==> config.mk <==
export PLATFORM = asap7
export DESIGN_NAME = unidade_controle_multiciclo_flat
export DESIGN_NICKNAME = d
export VERILOG_FILES = /design/src/rtl/processador_pkg.sv /design/src/rtl/unidade_controle_multiciclo_if.sv /design/src/rtl/unidade_controle_multiciclo_mem_wait_timer.sv /design/src/rtl/unidade_controle_multiciclo.sv /design/src/flat_wrapper.sv
export SDC_FILE = /design/constraint.sdc
export NUM_CORES = 1
export LEC_CHECK = 0
export BUFFER_PORTS_ARGS = -buffer_cell BUFx3_ASAP7_75t_R
export CORE_MARGIN = 1.5
export CORE_UTILIZATION = 50
export CORNER = BC
export CTS_BUF_LIST = BUFx4_ASAP7_75t_R BUFx8_ASAP7_75t_R
export DETAILED_ROUTE_END_ITERATION = 10
export PLACE_DENSITY = 0.83
export REMOVE_ABC_BUFFERS = 1
export SYNTH_ARGS = -nofsm -noshare
export SYNTH_HDL_FRONTEND = slang
export SYNTH_SLANG_ARGS = --single-unit
==> constraint.sdc <==
# times in ps, capacitances in fF
create_clock -name clk -period 227 [get_ports clk]
set_input_delay 45.4 -clock clk [delete_from_list [all_inputs] [get_ports clk]]
set_output_delay 45.4 -clock clk [all_outputs]
set_load 2 [all_outputs]
==> src/rtl/processador_pkg.sv <==
// Shared encodings for the 8-bit processor control path.
// This includes FSM state codes, opcode/funct fields, ALU operand selects
// and the packed strobe bundle that the sequencer drives each cycle.
package processador_pkg;

   // Sequencer states. Plain constants keep the 3-bit debug encoding explicit.
   localparam logic [2:0] S_IDLE   = 3'd0;
   localparam logic [2:0] S_FETCH  = 3'd1;
   localparam logic [2:0] S_DECODE = 3'd2;
   localparam logic [2:0] S_EXEC   = 3'd3;
   localparam logic [2:0] S_MEM    = 3'd4;
   localparam logic [2:0] S_WB     = 3'd5;
   localparam logic [2:0] S_HALT   = 3'd6;
   localparam logic [2:0] S_ERROR  = 3'd7;

   // Major opcode classes (IR[7:6]).
   localparam logic [1:0] OP_R   = 2'b00;
   localparam logic [1:0] OP_MEM = 2'b01;
   localparam logic [1:0] OP_BR  = 2'b10;
   localparam logic [1:0] OP_J   = 2'b11;

   // Function codes (IR[5:3]) that change sequencing.
   localparam logic [2:0] F_LW   = 3'b000;
   localparam logic [2:0] F_SW   = 3'b001;
   localparam logic [2:0] F_HALT = 3'b111;

   // ALU first operand select.
   localparam logic SRC1_PC    = 1'b0;
   localparam logic SRC1_REG_A = 1'b1;

   // ALU second operand select.
   typedef enum logic [1:0] {
      SRC2_REG_B  = 2'b00,
      SRC2_ONE    = 2'b01,
      SRC2_IMM    = 2'b10,
      SRC2_BR_OFF = 2'b11
   } alu_src2_e;

   // ALU operation select.
   typedef enum logic [1:0] {
      ALU_ADD   = 2'b00,
      ALU_SUB   = 2'b01,
      ALU_FUNCT = 2'b10,
      ALU_IMM   = 2'b11
   } alu_op_e;

   // One cycle's worth of datapath strobes.
   typedef struct packed {
      logic      pc_write;
      logic      ir_write;
      logic      reg_write;
      logic      mem_read;
      logic      mem_write;
      logic      mem_to_reg;
      logic      alu_src1;
      alu_src2_e alu_src2;
      alu_op_e   alu_op;
      logic      jump;
   } ctrl_t;

   function automatic logic is_load(input logic [1:0] op, input logic [2:0] fn);
      return (op == OP_MEM) && (fn == F_LW);
   endfunction

   function automatic logic is_store(input logic [1:0] op, input logic [2:0] fn);
      return (op == OP_MEM) && (fn == F_SW);
   endfunction

endpackage

==> src/rtl/unidade_controle_multiciclo_if.sv <==
// Bundle between the multicycle sequencer and the datapath/memory port.
// The sequencer uses the master view; the datapath uses the slave view.
interface unidade_controle_multiciclo_if #(
   parameter int CNT_W = 16
);
   // Instruction fields and status coming from the datapath / memory
   logic [1:0]       opcode;
   logic [2:0]       funct;
   logic             zero;
   logic             mem_ready;
   // Strobes and status going to the datapath / memory
   logic             pc_write;
   logic             ir_write;
   logic             reg_write;
   logic             mem_read;
   logic             mem_write;
   logic             mem_to_reg;
   logic             alu_src1;
   logic [1:0]       alu_src2;
   logic [1:0]       alu_op;
   logic             jump;
   logic [2:0]       state;
   logic             halted;
   logic             error;
   logic [CNT_W-1:0] instr_count;

   modport master (
      input  opcode, funct, zero, mem_ready,
      output pc_write, ir_write, reg_write, mem_read, mem_write, mem_to_reg,
             alu_src1, alu_src2, alu_op, jump, state, halted, error, instr_count
   );

   modport slave (
      output opcode, funct, zero, mem_ready,
      input  pc_write, ir_write, reg_write, mem_read, mem_write, mem_to_reg,
             alu_src1, alu_src2, alu_op, jump, state, halted, error, instr_count
   );
endinterface

==> src/rtl/unidade_controle_multiciclo_mem_wait_timer.sv <==
// Counts consecutive cycles spent waiting on the shared memory port.
// timeout flags the waiting cycle whose increment would reach MEM_TIMEOUT,
// so the sequencer can leave for ERROR on that same edge.
module mem_wait_timer #(
   parameter int MEM_TIMEOUT = 15
) (
   input  logic clk,
   input  logic rst_n,
   input  logic clear,
   input  logic inc,
   output logic timeout
);

   localparam logic [3:0] LAST_WAIT = 4'(MEM_TIMEOUT - 1);

   logic [3:0] count_q;
   logic [3:0] count_d;

   // Next count: clear wins, otherwise count waits without wrapping.
   always_comb begin
      // NOTE: assign a default first so every path writes count_d; otherwise a latch is inferred.
      count_d = count_q;
      if (clear) begin
         count_d = '0;
      end else if (inc && (count_q != 4'hF)) begin
         count_d = count_q + 4'd1;
      end
   end

   assign timeout = inc && !clear && (count_q == LAST_WAIT);

   // Wait counter register.
   always_ff @(posedge clk or negedge rst_n) begin
      if (!rst_n) begin
         count_q <= '0;
      end else begin
         // NOTE: sequential state uses non-blocking assignment so all flops update together at the edge.
         count_q <= count_d;
      end
   end

endmodule

==> src/rtl/unidade_controle_multiciclo.sv <==
// Multicycle control sequencer for the 8-bit processor.
// Each instruction moves through FETCH, DECODE, EXEC, MEM and WB, and one
// strobe set is issued per cycle. Memory accesses wait on mem_ready and are
// bounded by a timeout that parks the FSM in ERROR until reset.
module unidade_controle_multiciclo
   import processador_pkg::*;
#(
   parameter int MEM_TIMEOUT = 15,
   parameter int CNT_W       = 16
) (
   input logic                         clk,
   input logic                         rst_n,
   unidade_controle_multiciclo_if.master bus
);

   logic [2:0]       state_q;
   logic [2:0]       state_d;
   logic [CNT_W-1:0] cnt_q;
   logic [CNT_W-1:0] cnt_d;
   logic             retire;
   ctrl_t            ctrl;

   logic             wait_active;
   logic             wait_clear;
   logic             wait_inc;
   logic             wait_timeout;

   logic             op_load;
   logic             op_store;
   logic             op_jump;
   logic             op_halt;

   assign op_load  = is_load(bus.opcode, bus.funct);
   assign op_store = is_store(bus.opcode, bus.funct);
   assign op_jump  = (bus.opcode == OP_J) && (bus.funct != F_HALT);
   assign op_halt  = (bus.opcode == OP_J) && (bus.funct == F_HALT);

   // The counter only runs in the two memory-waiting states. Being anywhere
   // else holds it at zero, which gives a clean start on entry to FETCH/MEM.
   assign wait_active = (state_q == S_FETCH) || (state_q == S_MEM);
   assign wait_clear  = !wait_active || bus.mem_ready;
   assign wait_inc    = wait_active && !bus.mem_ready;

   mem_wait_timer #(
      .MEM_TIMEOUT (MEM_TIMEOUT)
   ) u_wait_timer (
      .clk     (clk),
      .rst_n   (rst_n),
      .clear   (wait_clear),
      .inc     (wait_inc),
      .timeout (wait_timeout)
   );

   // Next-state selection and retire detection.
   always_comb begin
      state_d = state_q;
      retire  = 1'b0;
      case (state_q)
         S_IDLE: begin
            state_d = S_FETCH;
         end
         S_FETCH: begin
            // A completing access beats a timeout landing on the same cycle.
            if (bus.mem_ready) begin
               state_d = S_DECODE;
            end else if (wait_timeout) begin
               state_d = S_ERROR;
            end
         end
         S_DECODE: begin
            if (op_halt) begin
               state_d = S_HALT;
               retire  = 1'b1;
            end else if (op_jump) begin
               state_d = S_FETCH;
               retire  = 1'b1;
            end else begin
               state_d = S_EXEC;
            end
         end
         S_EXEC: begin
            case (bus.opcode)
               OP_R:    state_d = S_WB;
               OP_MEM:  state_d = (op_load || op_store) ? S_MEM : S_WB;
               default: begin
                  // Branches finish here; jumps never reach EXEC.
                  state_d = S_FETCH;
                  retire  = 1'b1;
               end
            endcase
         end
         S_MEM: begin
            if (bus.mem_ready) begin
               if (op_store) begin
                  state_d = S_FETCH;
                  retire  = 1'b1;
               end else begin
                  state_d = S_WB;
               end
            end else if (wait_timeout) begin
               state_d = S_ERROR;
            end
         end
         S_WB: begin
            state_d = S_FETCH;
            retire  = 1'b1;
         end
         default: begin
            // HALT and ERROR are sticky until reset.
            state_d = state_q;
         end
      endcase
   end

   // Per-state strobe decode; memory and branch outcomes also depend on inputs.
   always_comb begin
      ctrl = '0;
      case (state_q)
         S_FETCH: begin
            ctrl.mem_read = 1'b1;
            ctrl.alu_src1 = SRC1_PC;
            ctrl.alu_src2 = SRC2_ONE;
            ctrl.alu_op   = ALU_ADD;
            ctrl.ir_write = bus.mem_ready;
            ctrl.pc_write = bus.mem_ready;
         end
         S_DECODE: begin
            ctrl.jump     = op_jump;
            ctrl.pc_write = op_jump;
         end
         S_EXEC: begin
            ctrl.alu_src1 = SRC1_REG_A;
            case (bus.opcode)
               OP_R: begin
                  ctrl.alu_src2 = SRC2_REG_B;
                  ctrl.alu_op   = ALU_FUNCT;
               end
               OP_MEM: begin
                  ctrl.alu_src2 = SRC2_IMM;
                  ctrl.alu_op   = (op_load || op_store) ? ALU_ADD : ALU_IMM;
               end
               default: begin
                  // funct[0] selects beq (0) or bne (1).
                  ctrl.alu_src2 = SRC2_REG_B;
                  ctrl.alu_op   = ALU_SUB;
                  ctrl.pc_write = bus.zero ^ bus.funct[0];
               end
            endcase
         end
         S_MEM: begin
            ctrl.mem_read  = op_load;
            ctrl.mem_write = op_store;
         end
         S_WB: begin
            ctrl.reg_write  = 1'b1;
            ctrl.mem_to_reg = op_load;
         end
         default: begin
            ctrl = '0;
         end
      endcase
   end

   // Retired-instruction count saturates at all-ones.
   always_comb begin
      cnt_d = cnt_q;
      if (retire && (cnt_q != {CNT_W{1'b1}})) begin
         cnt_d = cnt_q + CNT_W'(1);
      end
   end

   // State and retire counter registers; reset drops every strobe at once.
   always_ff @(posedge clk or negedge rst_n) begin
      if (!rst_n) begin
         state_q <= S_IDLE;
         cnt_q   <= '0;
      end else begin
         state_q <= state_d;
         cnt_q   <= cnt_d;
      end
   end

   assign bus.pc_write    = ctrl.pc_write;
   assign bus.ir_write    = ctrl.ir_write;
   assign bus.reg_write   = ctrl.reg_write;
   assign bus.mem_read    = ctrl.mem_read;
   assign bus.mem_write   = ctrl.mem_write;
   assign bus.mem_to_reg  = ctrl.mem_to_reg;
   assign bus.alu_src1    = ctrl.alu_src1;
   assign bus.alu_src2    = ctrl.alu_src2;
   assign bus.alu_op      = ctrl.alu_op;
   assign bus.jump        = ctrl.jump;
   assign bus.state       = state_q;
   assign bus.halted      = (state_q == S_HALT);
   assign bus.error       = (state_q == S_ERROR);
   assign bus.instr_count = cnt_q;

endmodule

==> src/flat_wrapper.sv <==
// flat-port wrapper written by rule: the top's interface ports become plain ports
module unidade_controle_multiciclo_flat import processador_pkg::*;
#(
   parameter int MEM_TIMEOUT = 15,
   parameter int CNT_W       = 16
)
  (clk, rst_n, bus_opcode, bus_funct, bus_zero, bus_mem_ready, bus_pc_write, bus_ir_write, bus_reg_write, bus_mem_read, bus_mem_write, bus_mem_to_reg, bus_alu_src1, bus_alu_src2, bus_alu_op, bus_jump, bus_state, bus_halted, bus_error, bus_instr_count);
  unidade_controle_multiciclo_if #(.CNT_W(CNT_W)) bus_i ();
  input logic clk;
  input logic rst_n;
  input wire logic [$bits(bus_i.opcode)-1:0] bus_opcode;
  input wire logic [$bits(bus_i.funct)-1:0] bus_funct;
  input wire logic [$bits(bus_i.zero)-1:0] bus_zero;
  input wire logic [$bits(bus_i.mem_ready)-1:0] bus_mem_ready;
  output wire logic [$bits(bus_i.pc_write)-1:0] bus_pc_write;
  output wire logic [$bits(bus_i.ir_write)-1:0] bus_ir_write;
  output wire logic [$bits(bus_i.reg_write)-1:0] bus_reg_write;
  output wire logic [$bits(bus_i.mem_read)-1:0] bus_mem_read;
  output wire logic [$bits(bus_i.mem_write)-1:0] bus_mem_write;
  output wire logic [$bits(bus_i.mem_to_reg)-1:0] bus_mem_to_reg;
  output wire logic [$bits(bus_i.alu_src1)-1:0] bus_alu_src1;
  output wire logic [$bits(bus_i.alu_src2)-1:0] bus_alu_src2;
  output wire logic [$bits(bus_i.alu_op)-1:0] bus_alu_op;
  output wire logic [$bits(bus_i.jump)-1:0] bus_jump;
  output wire logic [$bits(bus_i.state)-1:0] bus_state;
  output wire logic [$bits(bus_i.halted)-1:0] bus_halted;
  output wire logic [$bits(bus_i.error)-1:0] bus_error;
  output wire logic [$bits(bus_i.instr_count)-1:0] bus_instr_count;
  assign bus_i.opcode = bus_opcode;
  assign bus_i.funct = bus_funct;
  assign bus_i.zero = bus_zero;
  assign bus_i.mem_ready = bus_mem_ready;
  assign bus_pc_write = bus_i.pc_write;
  assign bus_ir_write = bus_i.ir_write;
  assign bus_reg_write = bus_i.reg_write;
  assign bus_mem_read = bus_i.mem_read;
  assign bus_mem_write = bus_i.mem_write;
  assign bus_mem_to_reg = bus_i.mem_to_reg;
  assign bus_alu_src1 = bus_i.alu_src1;
  assign bus_alu_src2 = bus_i.alu_src2;
  assign bus_alu_op = bus_i.alu_op;
  assign bus_jump = bus_i.jump;
  assign bus_state = bus_i.state;
  assign bus_halted = bus_i.halted;
  assign bus_error = bus_i.error;
  assign bus_instr_count = bus_i.instr_count;
  unidade_controle_multiciclo #(.MEM_TIMEOUT(MEM_TIMEOUT), .CNT_W(CNT_W)) u_core (.clk(clk), .rst_n(rst_n), .bus(bus_i));
endmodule
==> reports/qor.txt, run 1 <==
run status - finished clean
Sw Ratio - 0.388
Seq pwr share - 0.284
Psw - 0.000286 W
Initial DRT Pass Iterations - 2
vias after detailed routing - 1679
Tot GR Track Use - 0.0622
DP Wirelength - 374 um
CTS clk-pin slew, worst paths - 18 ps
area grow syn2layout - 34.0%
Int Pwr - 0.000452 W
synthesized area per cell - 0.134 sq um
CTS Sinks - 23
crit path kind - flop to output pin
post-layout util - 0.703
first-pass GRT wire length - 741 um
Hold/Removal Path Class - primary input to async pin
sequential area share after synthesis - 0.413
DRC Markers - 0
Post-Synthesis Cells - 158
die height - 9.50 um
DR WL/cell - 1.57 um
Hold WS - 7.11 ps
Post-synth ARST share - 1.00
final hold violation count - 0
num ports - 42
H-tree Lvls - 1
Diodes inserted - 0
Fmax - 4460 MHz
max cap viols - 0
1st-iter DRT viols - 28
Clock Latency Late Sink - 39 ps
critical path arrival - 179 ps
total power density per cell area - 26100 mW/mm^2
clk root buf - BUFx4
core area - 40.2 sq um
Final Cycle Share - 0.988
CTS tree - built
M3 wire length - 228 um
R2R Path Start - u_core.bus.instr_count[1]
Vias/cell - 6.02
Slew HR - 0.833
CP max FO - 10
Worst-Margin Slew - 53.3 ps
reg-to-reg critical path endpoint - u_core.bus.instr_count[14]
Finish-stage setup viols - 0
CTS Buf Count - 3
synth warn - 1
crit end category - output pin
Yosys cell types - 33
Worst R2R Path Depth - 6
largest net degree at the start of global routing - 24
minimum clock period after layout - 224 ps
die area - 90.2 sq um
Critical Path Start Type - flop
Slew Limit Fails - 0
Gate power share - 0.600
M2 wire length - 152 um
share of cells above drive strength 1 - 0.399
WL final - 439 um
global placement routability congestion - 0.501
number of fill cells - 229
Static Leak - 16.7 nW
ys flop type - DFFASRHQNx1
gr ovfl total - 0
Overall Power - 0.000738 W
FP Rows - 23
Buffers on Ports - 41
Synth Register Bits - 23
VDD IR-drop max - 7.83 mV
Worst R2R Setup Slack - 5 ps
vias in the first global route - 1615
Antenna Nets Post-Route - 0
Die W - 9.50 um
Clock Tree Buf Depth - 2
Worst Skew - 2.14 ps
M4 Wirelength - 38 um
Clock power frac - 0.116
unrepaired setup endpoints after global routing - true
synthesized area - 21.1 sq um
highest metal used - M5
Initial Utilization - 0.524
Critical Path RT - 182 ps
Final nets - 243
layout by cell type, fill, tap and decap left out, types with 5 or more instances in the layout:
cell type and instances:
AND3x1 15, DFFASRHQNx1 23, XNOR2x2 7, TIEHIx1 23, NOR2x1 10, OR3x1 9
BUFx3 54, XNOR2x1 5, INVx1 29, AO21x1 5
layer usage:
metal | vias up | track usage
M5 | 0 | 0.0142
M6 | 0 | 0
M7 | - | 0
M2 | 898 | 0.126
M3 | 99 | 0.138
M4 | 35 | 0.0214
M1 | 647 | -
logic make-up after synthesis:
logic type                after synthesis  share of synthesized area
buffers and inverters                  38                     0.0940
AOI/OAI and AO/OA                      23                      0.120
DFF                                    23                      0.413
other                                   1                    0.00207
xor gates and xnor gates               13                      0.102
and+or+nand+nor                        60                      0.268
power groups by stage:
stage	clock network (W)	registers, W	logic [W]
3_3_place_gp	0	0.000215	0.000419
3_5_place_dp	0	0.000216	0.000421
4_1_cts	0.0000883	0.000210	0.000430
2_1_floorplan	0	0.000227	0.000243
6_report	0.0000859	0.000210	0.000443
5_1_grt	0.0000923	0.000212	0.000461
repair_timing:
| action | 4_1_cts | 5_1_grt |
|---|---|---|
| setup endpoints to repair | 4 | 5 |
| endpoints found under the hold margin | 0 | 0 |
| setup buffers | 1 | 3 |
| pin swaps | 0 | 2 |
| hold buffers | 0 | 0 |
| gates resized for setup | 2 | 1 |
critical path, stage by stage (launching register included):
cell and delay, ps:
DFFASRHQNx1 51, BUFx6f 21, AND3x4 20, AND3x1 13, OR3x1 20, BUFx3 14
worst max path at each step:
| stage | endpoint | startpoint | cells after the start | slack (ps) |
|---|---|---|---|---|
| 2_1_floorplan | u_core.bus.instr_count[4] | u_core.bus.state[2] | 6 | -5 |
| 3_3_place_gp | u_core.bus.instr_count[4] | u_core.bus.instr_count[1] | 6 | 7 |
| 3_5_place_dp | u_core.bus.instr_count[4] | u_core.bus.instr_count[1] | 6 | 5 |
| 4_1_cts | bus_pc_write | u_core.bus.state[2] | 5 | 0.4 |
| 5_1_grt | bus_pc_write | u_core.bus.state[1] | 5 | -4 |
| 6_report | bus_pc_write | u_core.bus.state[2] | 5 | 3 |
cell usage after synthesis (5+ instances only):
cell type	instances	share of area
INVx1	29	0.060
DFFASRHQNx1	23	0.41
AND3x1	16	0.066
NOR2x1	10	0.041
OR3x1	9	0.037
XNOR2x2	7	0.053
AO21x1	5	0.021
XNOR2x1	5	0.041
flip-flops by register name (all words and copies together) (netlist names):
register	count
u_core.bus.instr_count	16
u_core.u_wait_timer.count_q	4
u_core.bus.state	3
final cells by class:
| cell class | count | area, sq um | share of cell area |
|---|---|---|---|
| clock buffers | 4 | 0.408 | 0.0144 |
| inverters | 32 | 1.46 | 0.0516 |
| well taps | 46 | 1.34 | 0.0474 |
| tie cells | 23 | 1.01 | 0.0356 |
| multi-input cells | 96 | 10.5 | 0.370 |
| repair buffers | 55 | 4.87 | 0.172 |
| flip-flops and latches | 23 | 8.72 | 0.308 |
stage by stage:
| step | TNS [ps] | cells | setup WS (ps) | instance area, sq um |
|---|---|---|---|---|
| floorplan | -7.59 | 174 | -5.39 | 21.5 |
| global placement | 0 | 272 | 6.84 | 27.4 |
| detailed placement | 0 | 272 | 4.64 | 27.4 |
| CTS | 0 | 276 | 0.407 | 27.9 |
| global route | -4.75 | 279 | -4.34 | 28.3 |
| finish | 0 | 279 | 2.77 | 28.3 |
(Power assumes the default switching activity.)
==> run 2: changes to the inputs <==
- SETUP_SLACK_MARGIN: default -> 5.0
==> run 2 against run 1 <==
  * Clock power increased by 0.8%
  * Via count increased by 1.9%
  * Global-route usage increased by 0.14 points
  * Register-to-register slack about the same
  * Wire length increased by 4.6%
  * Critical path depth increased by 1
  * Cell area increased by 1.4%
  * Sequential power about the same
  * Die area unchanged
==> reports/qor.txt, run 2 (synthesis results as in run 1) <==
commonest non-fill, non-tap cell in the layout - BUFx3 (unchanged)
grt M2 use - 0.128 (was 0.126)
first-pass GRT wire length - 756 um (was 741 um)
CTS clk-pin slew, worst paths - 19 ps (was 18 ps)
M4 Use GR - 0.0214 (unchanged)
DP Cell Count - 272 (unchanged)
CTS tree - built (unchanged)
Worst-Margin Slew - 52.7 ps (was 53.3 ps)
largest net degree at the start of global routing - 24 (unchanged)
VDD IR-drop max - 7.97 mV (was 7.83 mV)
Initial DRT Pass Iterations - 2 (unchanged)
Overall Power - 0.000762 W (was 0.000738 W)
max FFs per register - 16 (unchanged)
CP max FO - 5 (was 10)
share of cells above drive strength 1 - 0.411 (was 0.399)
setup TNS - 0 ps (unchanged)
final hold violation count - 0 (unchanged)
busiest grt layer - M3 (unchanged)
CTS Buf Count - 3 (unchanged)
most frequent cells in the layout - BUFx3, INVx1, DFFASRHQNx1, TIEHIx1, AND3x1 (unchanged)
gr ovfl total - 0 (unchanged)
Vias/cell - 6.07 (was 6.02)
crit path kind - flop to output pin (unchanged)
CTS Sinks - 23 (unchanged)
FP Rows - 23 (unchanged)
Clock Tree Buf Depth - 2 (unchanged)
Slew HR - 0.835 (was 0.833)
WL final - 459 um (was 439 um)
Critical Path RT - 182 ps (about the same)
Clock Latency Late Sink - 39 ps (about the same)
Final nets - 246 (was 243)
crit end category - output pin (unchanged)
Buffers on Ports - 41 (unchanged)
DRC Markers - 0 (unchanged)
Final Cycle Share - 0.990 (was 0.988)
vias after detailed routing - 1711 (was 1679)
area grow syn2layout - 35.9% (was 34.0%)
Finish-stage setup viols - 0 (unchanged)
Critical Path Start Type - flop (unchanged)
run status - finished clean (unchanged)
critical path arrival - 179 ps (about the same)
unrepaired setup endpoints after global routing - true (unchanged)
global placement routability congestion - 0.501 (unchanged)
minimum clock period after layout - 225 ps (was 224 ps)
Fmax - 4450 MHz (was 4460 MHz)
Post-CTS Hold Fix Bufs - 0 (unchanged)
1st-iter DRT viols - 36 (was 28)
post-layout util - 0.712 (was 0.703)
DR WL/cell - 1.63 um (was 1.57 um)
Antenna Nets Post-Route - 0 (unchanged)
die area - 90.2 sq um (unchanged)
GRT M3 Usage - 0.142 (was 0.138)
die height - 9.50 um (unchanged)
Initial Utilization - 0.524 (unchanged)
DP Wirelength - 374 um (unchanged)
Static Leak - 17.1 nW (was 16.7 nW)
Hold/Removal Path Class - primary input to async pin (unchanged)
final std cells w/o fill - 282 (was 279)
Diodes inserted - 0 (unchanged)
Tot GR Track Use - 0.0637 (was 0.0622)
Worst Skew - 2.37 ps (was 2.14 ps)
core area - 40.2 sq um (unchanged)
max cap viols - 0 (unchanged)
H-tree Lvls - 1 (unchanged)
vias in the first global route - 1653 (was 1615)
Die W - 9.50 um (unchanged)
num ports - 42 (unchanged)
Slew Limit Fails - 0 (unchanged)
total power density per cell area - 26600 mW/mm^2 (was 26100 mW/mm^2)
clk root buf - BUFx4 (unchanged)
==> run 2: cell count changes in the layout (fill, tap and decap cells not counted) <==
cell and change:
BUFx6f +1, OA22x2 +1, AND3x2 +1, AND3x1 -1, BUFx3 +1
==> run 2: repair_timing <==
action / 4_1_cts / 5_1_grt
gates cloned: 0 / 1
pin swaps: 1 / 4
setup buffers: 5 / 0
hold endpoints to repair: 0 / 0
setup endpoints to repair: 7 / 6
gates resized for setup: 5 / 1
==> run 2: layer usage <==
layer | wire length [um] | vias up
M1 | - | 656
M2 | 156 | 913
M3 | 243 | 109
M4 | 41 | 33
M5 | 18 | 0
M6 | 0 | 0
M7 | 0 | -
==> run 2: per-stage QoR <==
stage                     instance area, sq um  hold slack (ps)  setup WS (ps)
final                                     28.7             6.92           2.19
after global routing                      28.7             6.57          -3.63
after CTS                                 28.5             9.35           2.82
after detailed placement                  27.4             42.1           4.64
after global placement                    27.4             41.8           6.84
after floorplan                           21.5             28.5          -5.39
==> run 2: layout make-up <==
type	instances	area (sq um)
Clock buffer	4	0.408
Inverter	32	1.46
Sequential cell	23	8.72
Multi-Input combinational cell	97	10.6
Timing Repair Buffer	57	5.10
Tie cell	23	1.01
Fill cell	221	11.6
Tap cell	46	1.34
==> run 2: worst max-delay path: stages, from the launching register on <==
cell	delay, ps
DFFASRHQNx1	50
INVx3	10
BUFx6f	14
AND3x4	22
AND3x1	19
OR3x1	12
BUFx3	13
==> run 2: path summary, 6_finish.rpt <==
check / slack, ps / cells past startpoint / startpoint / endpoint
setup / recovery: 2 / 6 / u_core.bus.state[0] / bus_pc_write
hold / removal: 7 / 1 / rst_n / u_core.bus.instr_count[9]
setup reg to reg: 6 / 6 / u_core.bus.instr_count[3] / u_core.bus.instr_count[14]
hold reg to reg: 42 / 1 / u_core.bus.instr_count[11] / u_core.bus.instr_count[11]
max in group asynchronous: 207 / 1 / rst_n / u_core.u_wait_timer.count_q[2]
min in group clk: 30 / 4 / bus_mem_ready / u_core.u_wait_timer.count_q[3]
==> run 2: power by group <==
group | switching [W] | internal (W) | total [W] | leakage (nW)
registers | 0.0000321 | 0.000177 | 0.000209 | 2.61
clock network | 0.0000443 | 0.0000423 | 0.0000866 | 0.304
logic | 0.000217 | 0.000249 | 0.000466 | 14.2
total | 0.000294 | 0.000468 | 0.000762 | 17.1
